==> src/rtl/perf_counter_bank.sv <==
// Bank of event counters with wrap/saturate overflow, sticky overflow flags,
// atomic snapshot into shadow registers, registered readout and software preload.
module perf_counter_bank #(
  parameter int NUM_CNT  = 7,
  parameter int WIDTH    = 16,
  parameter int INC_W    = 2,
  parameter int SAT_MODE = 0,
  parameter int SEL_W    = 3
) (
  input  logic                       clk,
  input  logic                       reset,
  input  logic                       enable,
  input  logic [NUM_CNT*INC_W-1:0]   inc,
  input  logic                       clear,
  input  logic                       snapshot,
  input  logic                       wr_en,
  input  logic [SEL_W-1:0]           wr_sel,
  input  logic [WIDTH-1:0]           wr_data,
  input  logic                       rd_en,
  input  logic [SEL_W-1:0]           rd_sel,
  output logic [WIDTH-1:0]           rd_data,
  output logic                       rd_valid,
  output logic [NUM_CNT-1:0]         ovf,
  output logic                       irq_ovf
);

  logic [WIDTH-1:0] cnt_q    [NUM_CNT];
  logic [WIDTH-1:0] cnt_d    [NUM_CNT];
  logic [WIDTH-1:0] shadow_q [NUM_CNT];
  logic [WIDTH-1:0] shadow_d [NUM_CNT];
  logic [WIDTH:0]   sum_ch   [NUM_CNT];
  logic [INC_W-1:0] inc_ch   [NUM_CNT];
  logic [NUM_CNT-1:0] ovf_q, ovf_d;
  logic [WIDTH-1:0] rd_data_q, rd_data_d;
  logic             rd_valid_q, rd_valid_d;

  // Carry out of the extended sum selects between wrap and clamp-to-all-ones.
  function automatic logic [WIDTH-1:0] sat_wrap(input logic [WIDTH:0] sum);
    if (sum[WIDTH] && (SAT_MODE != 0)) return '1;
    return sum[WIDTH-1:0];
  endfunction

  always_comb begin
    for (int i = 0; i < NUM_CNT; i++) begin
      inc_ch[i] = inc[i*INC_W +: INC_W];
      sum_ch[i] = {1'b0, cnt_q[i]} + {{(WIDTH+1-INC_W){1'b0}}, inc_ch[i]};
    end
  end

  always_comb begin
    ovf_d = ovf_q;
    for (int i = 0; i < NUM_CNT; i++) begin
      cnt_d[i]    = cnt_q[i];
      // Shadows always take the pre-update count, so snapshot+clear loses nothing.
      shadow_d[i] = snapshot ? cnt_q[i] : shadow_q[i];
      if (clear) begin
        cnt_d[i] = '0;
        ovf_d[i] = 1'b0;
      end else if (wr_en && (wr_sel == SEL_W'(i))) begin
        cnt_d[i] = wr_data;
        ovf_d[i] = 1'b0;
      end else if (enable && (inc_ch[i] != '0)) begin
        cnt_d[i] = sat_wrap(sum_ch[i]);
        if (sum_ch[i][WIDTH]) ovf_d[i] = 1'b1;
      end
    end
  end

  // Reads see the shadow as it stood before this edge's snapshot.
  always_comb begin
    rd_valid_d = rd_en;
    rd_data_d  = rd_data_q;
    if (rd_en) begin
      rd_data_d = '0;
      for (int i = 0; i < NUM_CNT; i++) begin
        if (rd_sel == SEL_W'(i)) rd_data_d = shadow_q[i];
      end
    end
  end

  always_ff @(posedge clk or negedge reset) begin
    if (!reset) begin
      for (int i = 0; i < NUM_CNT; i++) begin
        cnt_q[i]    <= '0;
        shadow_q[i] <= '0;
      end
      ovf_q      <= '0;
      rd_data_q  <= '0;
      rd_valid_q <= 1'b0;
    end else begin
      for (int i = 0; i < NUM_CNT; i++) begin
        cnt_q[i]    <= cnt_d[i];
        shadow_q[i] <= shadow_d[i];
      end
      ovf_q      <= ovf_d;
      rd_data_q  <= rd_data_d;
      rd_valid_q <= rd_valid_d;
    end
  end

  assign rd_data  = rd_data_q;
  assign rd_valid = rd_valid_q;
  assign ovf      = ovf_q;
  assign irq_ovf  = |ovf_q;

endmodule

==> config.mk <==
export PLATFORM = asap7
export DESIGN_NAME = perf_counter_bank
export DESIGN_NICKNAME = d
export VERILOG_FILES = /design/src/rtl/perf_counter_bank.sv
export SDC_FILE = /design/constraint.sdc
export NUM_CORES = 1
export LEC_CHECK = 0
export ABC_CLOCK_PERIOD_IN_PS = 670
export BUFFER_PORTS_ARGS = -buffer_cell BUFx3_ASAP7_75t_R
export CORE_UTILIZATION = 30
export CORNER = WC
export DETAILED_ROUTE_END_ITERATION = 10
export SETUP_SLACK_MARGIN = 5.0
export SYNTH_ARGS = -nofsm -noshare
export SYNTH_HDL_FRONTEND = slang
export SYNTH_SLANG_ARGS = --single-unit
==> constraint.sdc <==
# times in ps, capacitances in fF
create_clock -name clk -period 670 [get_ports clk]
set_clock_uncertainty 5 [all_clocks]
set_input_delay 67 -clock clk [delete_from_list [all_inputs] [get_ports clk]]
set_output_delay 67 -clock clk [all_outputs]
set_load 2 [all_outputs]
* After elaboration in Yosys (flattened, before gate mapping)
Cells that the tools add are included.
** Storage, ports and cells
- Register bits :: 248
** Cells by class
- $add $sub $neg :: 7
- Reductions and logical operators :: 45
- Multiplexer cells :: 56
- Equal/unequal tests :: 12
** Operators by type and width (number)
- two-way mux 16 bit :: 28
- adder 16 x 2 -> 17 bit :: 7
- nonzero test 3 bit :: 14
- two-way mux 1 bit :: 28
- == test 3 bit (second input constant) :: 6
- logical AND 1 bit :: 14
- AND reduction 2 bit :: 7
- nonzero test 2 bit :: 7
- == test 3 x 2 -> 1 bit (second input constant) :: 4
- OR reduction 7 bit :: 1
- == test 3 x 1 -> 1 bit (second input constant) :: 2
- logical NOT 3 bit :: 2

* Longest topological paths before layout
Gate-level depths: netlist (run 1).
- Depth in word-level cells :: 8
- Depth in mapped cells :: 10
- Gate-level depth less buffers :: 8

* Least setup slack after synthesis (run 1)
No wires, ideal clock.
- Path type :: register to register
- Start :: register cnt_q[48] (netlist name)
- End :: register cnt_q[60] (netlist name)
- Slack :: 129.9 ps
- Cell stages (with the launch flop) :: 10
- Required time :: 654.1 ps
- Clock period less this slack :: 540.1 ps
- Setup time :: 10.9 ps
- Data arrival time :: 524.2 ps
- Path through :: DFFASRHQNx1 -> INVx1 -> NAND2x1 -> FAx1 -> INVx1 -> OR3x1 -> OR3x1 -> OR5x1 -> AO32x1 -> BUFx3
** On the way
- Word-level cells in the longest chain between the ends :: 4
** Ends and longest elaborated chain
- start, declared :: line 27 : logic [WIDTH-1:0] cnt_q [NUM_CNT];
- start signal, assigned by index :: line 92 : cnt_q[i] <= cnt_d[i];
- adder 16 x 2 -> 17 bit :: line 46 : sum_ch[i] = {1'b0, cnt_q[i]} + {{(WIDTH+1-INC_W){1'b0}}, inc_ch[i]};
- two-way mux 16 bit :: line 62 : end else if (enable && (inc_ch[i] != '0)) begin
- two-way mux 16 bit :: line 59 : end else if (wr_en && (wr_sel == SEL_W'(i))) begin
- two-way mux 16 bit :: line 56 : if (clear) begin
No other way between the ends. The select of a mux whose other input is x is not followed.
A chain may end at the register's enable or synchronous reset.

* Final worst setup path (run 1)
- Start :: register cnt_q[0] (netlist name)
- End :: register cnt_q[15] (netlist name)
Same word-level chain as after synthesis.

==> results.yml, run 1 <==
status:
  status: "finished clean"
floorplanning:
  io_pins: 68
  die_w_um: 28.75
  dieArea_um2: 826.4
  rows: 98
  start_util: 0.3041
  core_um2: 705.8
  die_h_um: 28.75
clock_tree:
  path_clk_slew_ps: 23
  cts_root_buffer: "BUFx8"
  cts.sinks: 248
  cts_setup_buffers: 0
  htree_levels: 1
  cts_made_buffers: 17
  clk_path_buf_depth: 3
  clk_latency_ps: 124
  cts_hold_repair.buffers: 7
  cts_tree: "done"
worst_setup_path:
  cp_max_fo: 11
  regToRegSetupSlack_ps: 97
  reg2reg_from: "cnt_q[0]"
  cp.arrival_ps: 681
  crit_type: "reg2reg"
  startpoint_type: "register"
  cp-startpoint: "cnt_q[0]"
  crit_chain: "INVx1 -> NAND2x1 -> FAx1 -> INVx1 -> OR5x1 -> OR3x1 -> OA211x2 -> AO32x1"
  cp.depth: 8
  cpPeakStageDelay_ps: 129
  worstPathRequired_ps: 778
  r2r_cells: 8
  worst-path-buf-inv: 2
  cp_slowest_cell: "OR5x1"
  worst_path_most_repeated_cell: "INVx1"
  cp-endpoint: "cnt_q[15]"
  end_kind: "register"
  crit_family: "simple AND/OR/NAND/NOR gates"
  timing.rr.end: "cnt_q[15]"
hold_path:
  hold_path_class: "in2reg"
detailed_routing:
  wire_per_inst_um: 2.961
  drc: 0
  dr.first_iter.drc_count: 473
  first_pass_iters: 4
  viasPerCell: 7.882
  routed_wl_um: 6044
  via_count: 16090
  ant_nets: 0
synthesis:
  synthTopCellsByArea: "DFFASRHQNx1, OA21x2, NAND2x1"
  synth_seq_cells: 248
  seq_area_frac_synth: 0.4380
  synth_compound_area_frac: 0.2232
  avgSynthCellArea_um2: 0.1375
  yosys_warnings: 1
  ys_types: 36
  synth.top_cell.area_share: 0.4380
  synth.cell_area_um2: 214.6
  async_flop_share: 1.000
  synth_ff_type: "DFFASRHQNx1"
  synthXorXnorAreaFrac: 0.02466
  synthCells: 1561
  yosys.area_share.simple: 0.2161
  yosysTopAreaCell: "DFFASRHQNx1"
  yosys.area_share.adder: 0.006657
  synth_comb_area_leader: "compound AO/OA/AOI/OAI gates"
run:
  drv_cap: 0
timing:
  setup_viol: 0
  min_period_ps: 573.0
  fin_tns_setup_ps: 0
  period_share: 0.8553
  fmax_mhz: 1745
  tightest_slew_ps: 260.1
  rsz0062_at_grt: "no"
  hold_viol: 0
  slew_headroom: 0.1872
  drv_slew: 0
global_routing:
  grt_pass1_wl_um: 8684
  grt_max_degree: 90
  grt_pass1_vias: 13600
  grt.total_usage: 0.08517
  grt_overflow: 0
finish:
  diodes: 0
  drive_above_1_share: 0.2741
  fin_nets: 1835
  stdcell_count: 2041
  area_growth_pct: 10.80
power_and_ir_drop:
  ir_drop_mv: 1.355
  p_per_area_mw_per_mm2: 2913
  p_leak_nw: 2248
placement:
  dpl.hpwl_um: 4289
  gp_congestion: 0.6041
  dp.cells: 2004
  io_buffers: 67
## area by class of cell
class	count	area, µm²
Clock inverter	6	0.7290
Multi-Input combinational cell	961	101.0
Fill cell	3270	468.0
Tap cell	246	7.173
Tie cell	248	10.85
Inverter	216	9.477
Timing Repair Buffer	93	8.617
Sequential cell	248	94.01
Clock buffer	23	5.949
## cells in the final DEF, fill, tap and decap left out, types with 14 or more instances in the layout
cell / instances
OA21x2: 154
BUFx3: 67
OA222x2: 16
AND2x2: 63
AND4x1: 30
NAND2x1: 164
OAI21x1: 41
NOR2x1: 20
OR4x1: 59
BUFx16f: 14
BUFx2: 17
OR3x1: 69
OA211x2: 38
OR2x2: 28
DFFASRHQNx1: 248
TIEHIx1: 248
OA22x2: 32
AO21x1: 55
XOR2x2: 20
OR5x1: 20
INVx1: 215
AOI21x1: 34
AO32x1: 25
AND3x1: 34
## layer usage
metal  GRT usage  wire, µm  vias to the layer above
M1             -         -                     5518
M2        0.2181      2384                     9295
M3        0.1660      2881                     1165
M4       0.01718       616                      105
M5       0.01560       160                        5
M6             0         1                        0
M7             0         0                        -
## power by group
group          total, W  internal [W]  switching, W
logic          0.000133     0.0000560     0.0000758
clock network  0.000278      0.000148      0.000130
registers      0.000281      0.000259     0.0000212
total          0.000693      0.000464      0.000227
## state kept, by name, summed over array words and instances, names as in the netlist
signal	flops
ovf	7
shadow_q	112
rd_valid	1
cnt_q	112
rd_data	16
## Yosys cell counts (8+ instances only)
master,count
OR2x2,28
AND4x1,30
AO32x1,25
AO21x1,55
AND3x1,34
OR5x1,20
OA21x2,154
OA22x2,32
AO22x1,8
INVx1,216
DFFASRHQNx1,248
OAI21x1,41
AOI211x1,9
XNOR2x2,13
NAND2x1,164
XOR2x2,20
BUFx2,128
AOI21x1,34
OR4x1,59
NOR2x1,20
OR3x1,69
AND2x2,63
OA222x2,16
OA211x2,38
## cells by family after synthesis
logic type               Yosys count
AO/OA/AOI/OAI                    420
XOR/XNOR                          33
adder cells (fa/ha/maj)            7
buffers and inverters            351
flip-flops                       248
other                              1
AND/OR/NAND/NOR                  501
## per-stage QoR
stage	hold WS [ps]	cell area, µm²	util	setup slack [ps]	power (W)
3_3_place_gp	81.61	230.5	0.3265	112.7	0.0004162
4_1_cts	2.238	237.7	0.3368	102.3	0.0006939
3_5_place_dp	81.44	230.5	0.3265	109.1	0.0004171
5_1_grt	0.5586	237.8	0.3369	82.86	0.0007154
2_1_floorplan	33.75	225.4	-	129.9	0.0003795
6_report	4.745	237.8	0.3369	96.97	0.0006928
## worst register-to-register path, stage by stage (launching register included)
cell and delay [ps]:
DFFASRHQNx1 113, INVx1 28, NAND2x1 21, FAx1 40, INVx1 47, OR5x1 129
OR3x1 78, OA211x2 55, AO32x1 48
## worst min-delay path by stage
stage | startpoint | to | depth (start not counted) | slack [ps]
floorplan | reset | cnt_q[0] | 0 | 34
global placement | rd_data[7] | rd_data[7] | 1 | 82
detailed placement | rd_data[10] | rd_data[10] | 1 | 81
CTS | wr_data[12] | cnt_q[108] | 3 | 2
global route | wr_data[12] | cnt_q[108] | 3 | 0.6
finish | wr_data[12] | cnt_q[108] | 3 | 5
Note: power is estimated with default switching activity, not from simulation.
==> inputs of run 2 (changes only) <==
Settings changed: PLACE_DENSITY_LB_ADDON set to 0.2.
==> run 2 against run 1 <==
Net effect:
- sequential share of layout area fell by 0.23 points
- die area did not move
- power rose by 4.0%
- largest cell class unchanged
==> results.yml, run 2 (same netlist as run 1, synthesis figures left out) <==
status:
  status: "finished clean"
clock_tree:
  cts_made_buffers: 18
  cts_root_buffer: "BUFx8"
  cts_tree: "done"
  clk_path_buf_depth: 3
  clk_latency_ps: 127
  path_clk_slew_ps: 23
  cts.sinks: 248
  cts_setup_buffers: 0
  htree_levels: 1
power_and_ir_drop:
  ir_drop_mv: 1.665
  p_per_area_mw_per_mm2: 3012
  fin_total_pwr_w: 0.0007206
  p_leak_nw: 2265
timing:
  slew_headroom: 0.1355
  fmax_mhz: 1765
  min_period_ps: 566.7
  fin_tns_setup_ps: 0
  setup_viol: 0
  hold_viol: 0
  period_share: 0.8458
  rsz0062_at_grt: "no"
  tightest_slew_ps: 276.7
  drv_slew: 0
worst_setup_path:
  worstPathRequired_ps: 758
  cp.arrival_ps: 655
  cp_slowest_cell: "OR4x1"
  cpPeakStageDelay_ps: 119
  reg2reg_from: "cnt_q[80]"
  cp_max_fo: 12
  cp-startpoint: "cnt_q[80]"
  crit_type: "reg2reg"
  end_kind: "register"
  startpoint_type: "register"
  crit_chain: "INVx1 -> NAND2x1 -> FAx1 -> INVx1 -> OR4x1 -> OR4x1 -> XOR2x2 -> OA211x2"
placement:
  io_buffers: 67
  dpl.hpwl_um: 4410
  gp_congestion: 0.5811
floorplanning:
  io_pins: 68
  die_h_um: 28.75
  core_um2: 705.8
  start_util: 0.3041
  rows: 98
  dieArea_um2: 826.4
  die_w_um: 28.75
global_routing:
  grt_pass1_vias: 13260
  grt_max_degree: 85
  grt.total_usage: 0.08854
  grt_overflow: 0
  grt_pass1_wl_um: 8885
finish:
  area_growth_pct: 11.46
  diodes: 0
  fin_nets: 1840
  drive_above_1_share: 0.2769
  layout_common_cells: "DFFASRHQNx1, TIEHIx1, INVx1"
  nFillCells: 3380
hold_path:
  hp-start: "snapshot"
  hold_path_class: "in2reg"
detailed_routing:
  viasPerCell: 7.843
  routed_wl_um: 6307
  dr.first_iter.drc_count: 390
  drc: 0
  ant_nets: 0
  via_count: 16060
  first_pass_iters: 4
  wire_per_inst_um: 3.080
run:
  drv_cap: 0
-- run 2: cell count changes in the layout (fill, tap and decap cells not counted), sizes merged --
cell / before / now
BUF: 116 / 123
CKINVDC: 1 / 3
INV: 221 / 219
-- run 2: stage by stage --
stage	cell area (µm²)	setup slack, ps	std cells	hold slack, ps	utilization
2_1_floorplan	225.4	129.9	1808	33.75	-
3_3_place_gp	230.4	109.5	2006	80.76	0.3264
3_5_place_dp	230.4	109.2	2006	80.57	0.3264
4_1_cts	239.2	106.9	2048	2.759	0.3389
5_1_grt	239.2	86.02	2048	4.030	0.3389
6_report	239.2	103.3	2048	5.653	0.3389
-- run 2: path summary, 6_finish.rpt --
| kind | endpoint | slack [ps] | cells after the start |
|---|---|---|---|
| min reg2reg | rd_data[12] | 80 | 1 |
| min in group asynchronous | shadow_q[47] | 14 | 3 |
| max reg2reg | cnt_q[93] | 103 | 8 |
| max | cnt_q[93] | 103 | 8 |
| min | shadow_q[84] | 6 | 3 |
| max in group asynchronous | shadow_q[80] | 560 | 3 |
-- run 2: where the power goes --
group          internal, W  switching [W]
Combinational    0.0000560      0.0000766
Clock             0.000169       0.000137
Sequential        0.000259      0.0000207
Total             0.000484       0.000235
-- run 2: layout make-up --
type	instances	area [µm²]	share of cell area
inverter	216	9.477	0.03961
sequential	248	94.01	0.3930
multi-input combinational	961	101.0	0.4222
tie	248	10.85	0.04534
clock buffer	26	6.736	0.02816
clock inverter	6	1.254	0.005241
timing repair buffer	97	8.719	0.03645
tap	246	7.173	0.02999
-- run 2: repair_timing --
action                     CTS  global route
hold endpoints to repair    66             0
setup endpoints to repair    0             0
hold buffers                10             0
-- run 2: metal layers --
layer	share of wire	track usage	wire (µm)	vias up
M6	0	0	0	0
M3	0.47	0.1726	2989	969
M2	0.42	0.2312	2671	9485
M5	0.019	0.01281	122	0
M1	-	-	-	5530
M4	0.083	0.01653	524	78
M7	0	0	0	-
-- run 2: worst max-delay path: cells and delay by family, from the launching register on --
family / cells / cell delay [ps]
compound gates: 1 / 36
buf+inv: 2 / 76
flops: 1 / 113
simple gates: 3 / 216
fa+ha+maj: 1 / 34
xor+xnor: 1 / 52
==> inputs of run 3 (changes only) <==
Settings changed: ABC_AREA set to 1, ABC_CLOCK_PERIOD_IN_PS 670 to 570.
Clock period 670 ps to 570 ps, I/O delays scaled along.
==> run 3 against run 2 <==
Net effect:
- synthesized cell count increased by 12%
- critical path depth grew 3
- synthesized area is 9.1% higher
- clock power increased by 17%
- setup slack worse by 59 ps
- critical endpoint is now cnt_q[91]
- largest cell class unchanged
==> results.yml, run 3 <==
status:
  status: "finished clean"
worst_setup_path:
  cpPeakStageDelay_ps: 97
  crit_type: "reg2reg"
  worst_path_most_repeated_cell: "NAND2x1"
  startpoint_type: "register"
  crit_family: "simple AND/OR/NAND/NOR gates"
  cp_slowest_cell: "DFFASRHQNx1"
  r2r_cells: 11
  regToRegSetupSlack_ps: 44
  crit_chain: "INVx1 -> NAND2x1 -> FAx1 -> NAND2x2 -> NOR2x2 -> NAND2x2 -> NOR2x1 -> NAND2x1 -> NAND2x1 -> AOI21x1 -> OAI21x1"
  reg2reg_from: "cnt_q[80]"
  worst-path-buf-inv: 1
  end_kind: "register"
  timing.rr.end: "cnt_q[91]"
  cp_max_fo: 7
  cp.arrival_ps: 613
  worstPathRequired_ps: 657
floorplanning:
  die_w_um: 29.94
  dieArea_um2: 896.2
  core_um2: 774.9
  rows: 103
  start_util: 0.3022
  io_pins: 68
  die_h_um: 29.94
placement:
  placed_area_um2: 252.2
  dpl.hpwl_um: 4972
  io_buffers: 67
  gp_congestion: 0.5935
clock_tree:
  cts_root_buffer: "BUFx8"
  cts_tree: "done"
  clk_latency_ps: 126
  cts_made_buffers: 18
  clk_path_buf_depth: 3
  path_clk_slew_ps: 23
  htree_levels: 1
  cts_setup_buffers: 0
  cts.sinks: 248
  cts_hold_repair.buffers: 32
synthesis:
  synthTopCellsByArea: "DFFASRHQNx1, NOR2x1, AO21x1"
  async_flop_share: 1.000
  synth_ff_type: "DFFASRHQNx1"
  netlist_top_cells_count: "DFFASRHQNx1, NOR2x1, INVx1, AO21x1, NAND2x1"
  ys_types: 39
  avgSynthCellArea_um2: 0.1337
  synth.top_cell.area_share: 0.4015
  yosys_warnings: 1
  yosys.cell_count.top_type: "DFFASRHQNx1"
  yosysTopAreaCell: "DFFASRHQNx1"
  seq_area_frac_synth: 0.4015
  synth_seq_cells: 248
  synth.cell_area_um2: 234.1
  synthCells: 1751
detailed_routing:
  via_count: 17540
  ant_nets: 0
  routed_wl_um: 6923
  wire_per_inst_um: 3.001
  viasPerCell: 7.601
  drc: 0
  dr.first_iter.drc_count: 577
  first_pass_iters: 4
hold_path:
  hold_path_class: "in2async"
timing:
  slew_headroom: 0.1225
  min_period_ps: 525.9
  tightest_slew_ps: 280.8
  period_share: 0.9227
  hold_viol: 0
  whs_ps: 6.318
  fmax_mhz: 1901
  drv_slew: 0
  rsz0062_at_grt: "no"
  fin_tns_setup_ps: 0
  setup_viol: 0
power_and_ir_drop:
  fin_total_pwr_w: 0.0007921
  ir_drop_mv: 1.924
  p_leak_nw: 2558
  p_per_area_mw_per_mm2: 3021
finish:
  drive_above_1_share: 0.1489
  fin_nets: 2089
  layout_common_cells: "DFFASRHQNx1, TIEHIx1, NOR2x1"
  finalInstanceArea_um2: 262.2
  area_growth_pct: 11.97
  diodes: 0
global_routing:
  grt_pass1_wl_um: 9892
  grt_max_degree: 70
  grt_pass1_vias: 15000
  grt_overflow: 0
  grt.total_usage: 0.09124
run:
  drv_cap: 0
==> run 3: kinds of logic after synthesis <==
logic type | count (synthesis) | share of synthesized area
flip-flops | 248 | 0.4015
other | 1 | 0.0001868
buffers and inverters | 325 | 0.08157
AO/OA/AOI/OAI | 486 | 0.2244
adder cells (fa/ha/maj) | 7 | 0.006102
AND/OR/NAND/NOR | 662 | 0.2711
XOR/XNOR | 22 | 0.01507
==> run 3: cell type report <==
class	instances	area, µm²
fillers	3739	512.7
clock inverters	3	0.5978
well taps	258	7.523
tie cells	248	10.85
clock buffers	27	6.940
inverters	214	9.637
repair buffers	132	11.62
flip-flops and latches	248	94.01
multi-input cells	1177	121.0
==> run 3: metal layers <==
| metal | part of all wire | vias to the layer above | wire length (µm) | global-route usage |
|---|---|---|---|---|
| M2 | 0.42 | 10350 | 2912 | 0.2325 |
| M4 | 0.074 | 93 | 515 | 0.01497 |
| M5 | 0.019 | 0 | 129 | 0.01388 |
| M1 | - | 6187 | - | - |
| M3 | 0.49 | 910 | 3365 | 0.1829 |
| M6 | 0 | 0 | 0 | 0 |
| M7 | 0 | - | 0 | 0 |
==> run 3: how the worst max path moves through the flow <==
stage                     startpoint         to  slack (ps)  cells after the start
after CTS                     ovf[5]    irq_ovf          45                      4
after global routing       cnt_q[80]  cnt_q[91]          24                     11
after floorplan            cnt_q[80]  cnt_q[91]          84                     11
after detailed placement   cnt_q[80]  cnt_q[91]          51                     11
final                      cnt_q[80]  cnt_q[91]          44                     11
after global placement     cnt_q[80]  cnt_q[91]          53                     11
==> run 3: report_power, final <==
part	internal, W	switching (W)	total, W
clock	0.000201	0.000157	0.000358
combinational	0.0000538	0.000100	0.000156
sequential	0.000260	0.0000171	0.000278
==> run 3: metrics by stage <==
| stage | instances | util | setup WS (ps) |
|---|---|---|---|
| final | 2307 | 0.3383 | 44.06 |
| after global routing | 2307 | 0.3383 | 23.97 |
| after CTS | 2307 | 0.3383 | 45.04 |
| after detailed placement | 2245 | 0.3255 | 51.38 |
| after global placement | 2245 | 0.3255 | 53.02 |
| after floorplan | 1998 | - | 83.62 |
==> run 3: worst reg2reg max path, stage delays in order (launching register included) <==
cell and delay (ps):
DFFASRHQNx1 97, INVx1 34, NAND2x1 24, FAx1 71, NAND2x2 36, NOR2x2 42
NAND2x2 36, NOR2x1 45, NAND2x1 34, NAND2x1 26, AOI21x1 20, OAI21x1 22
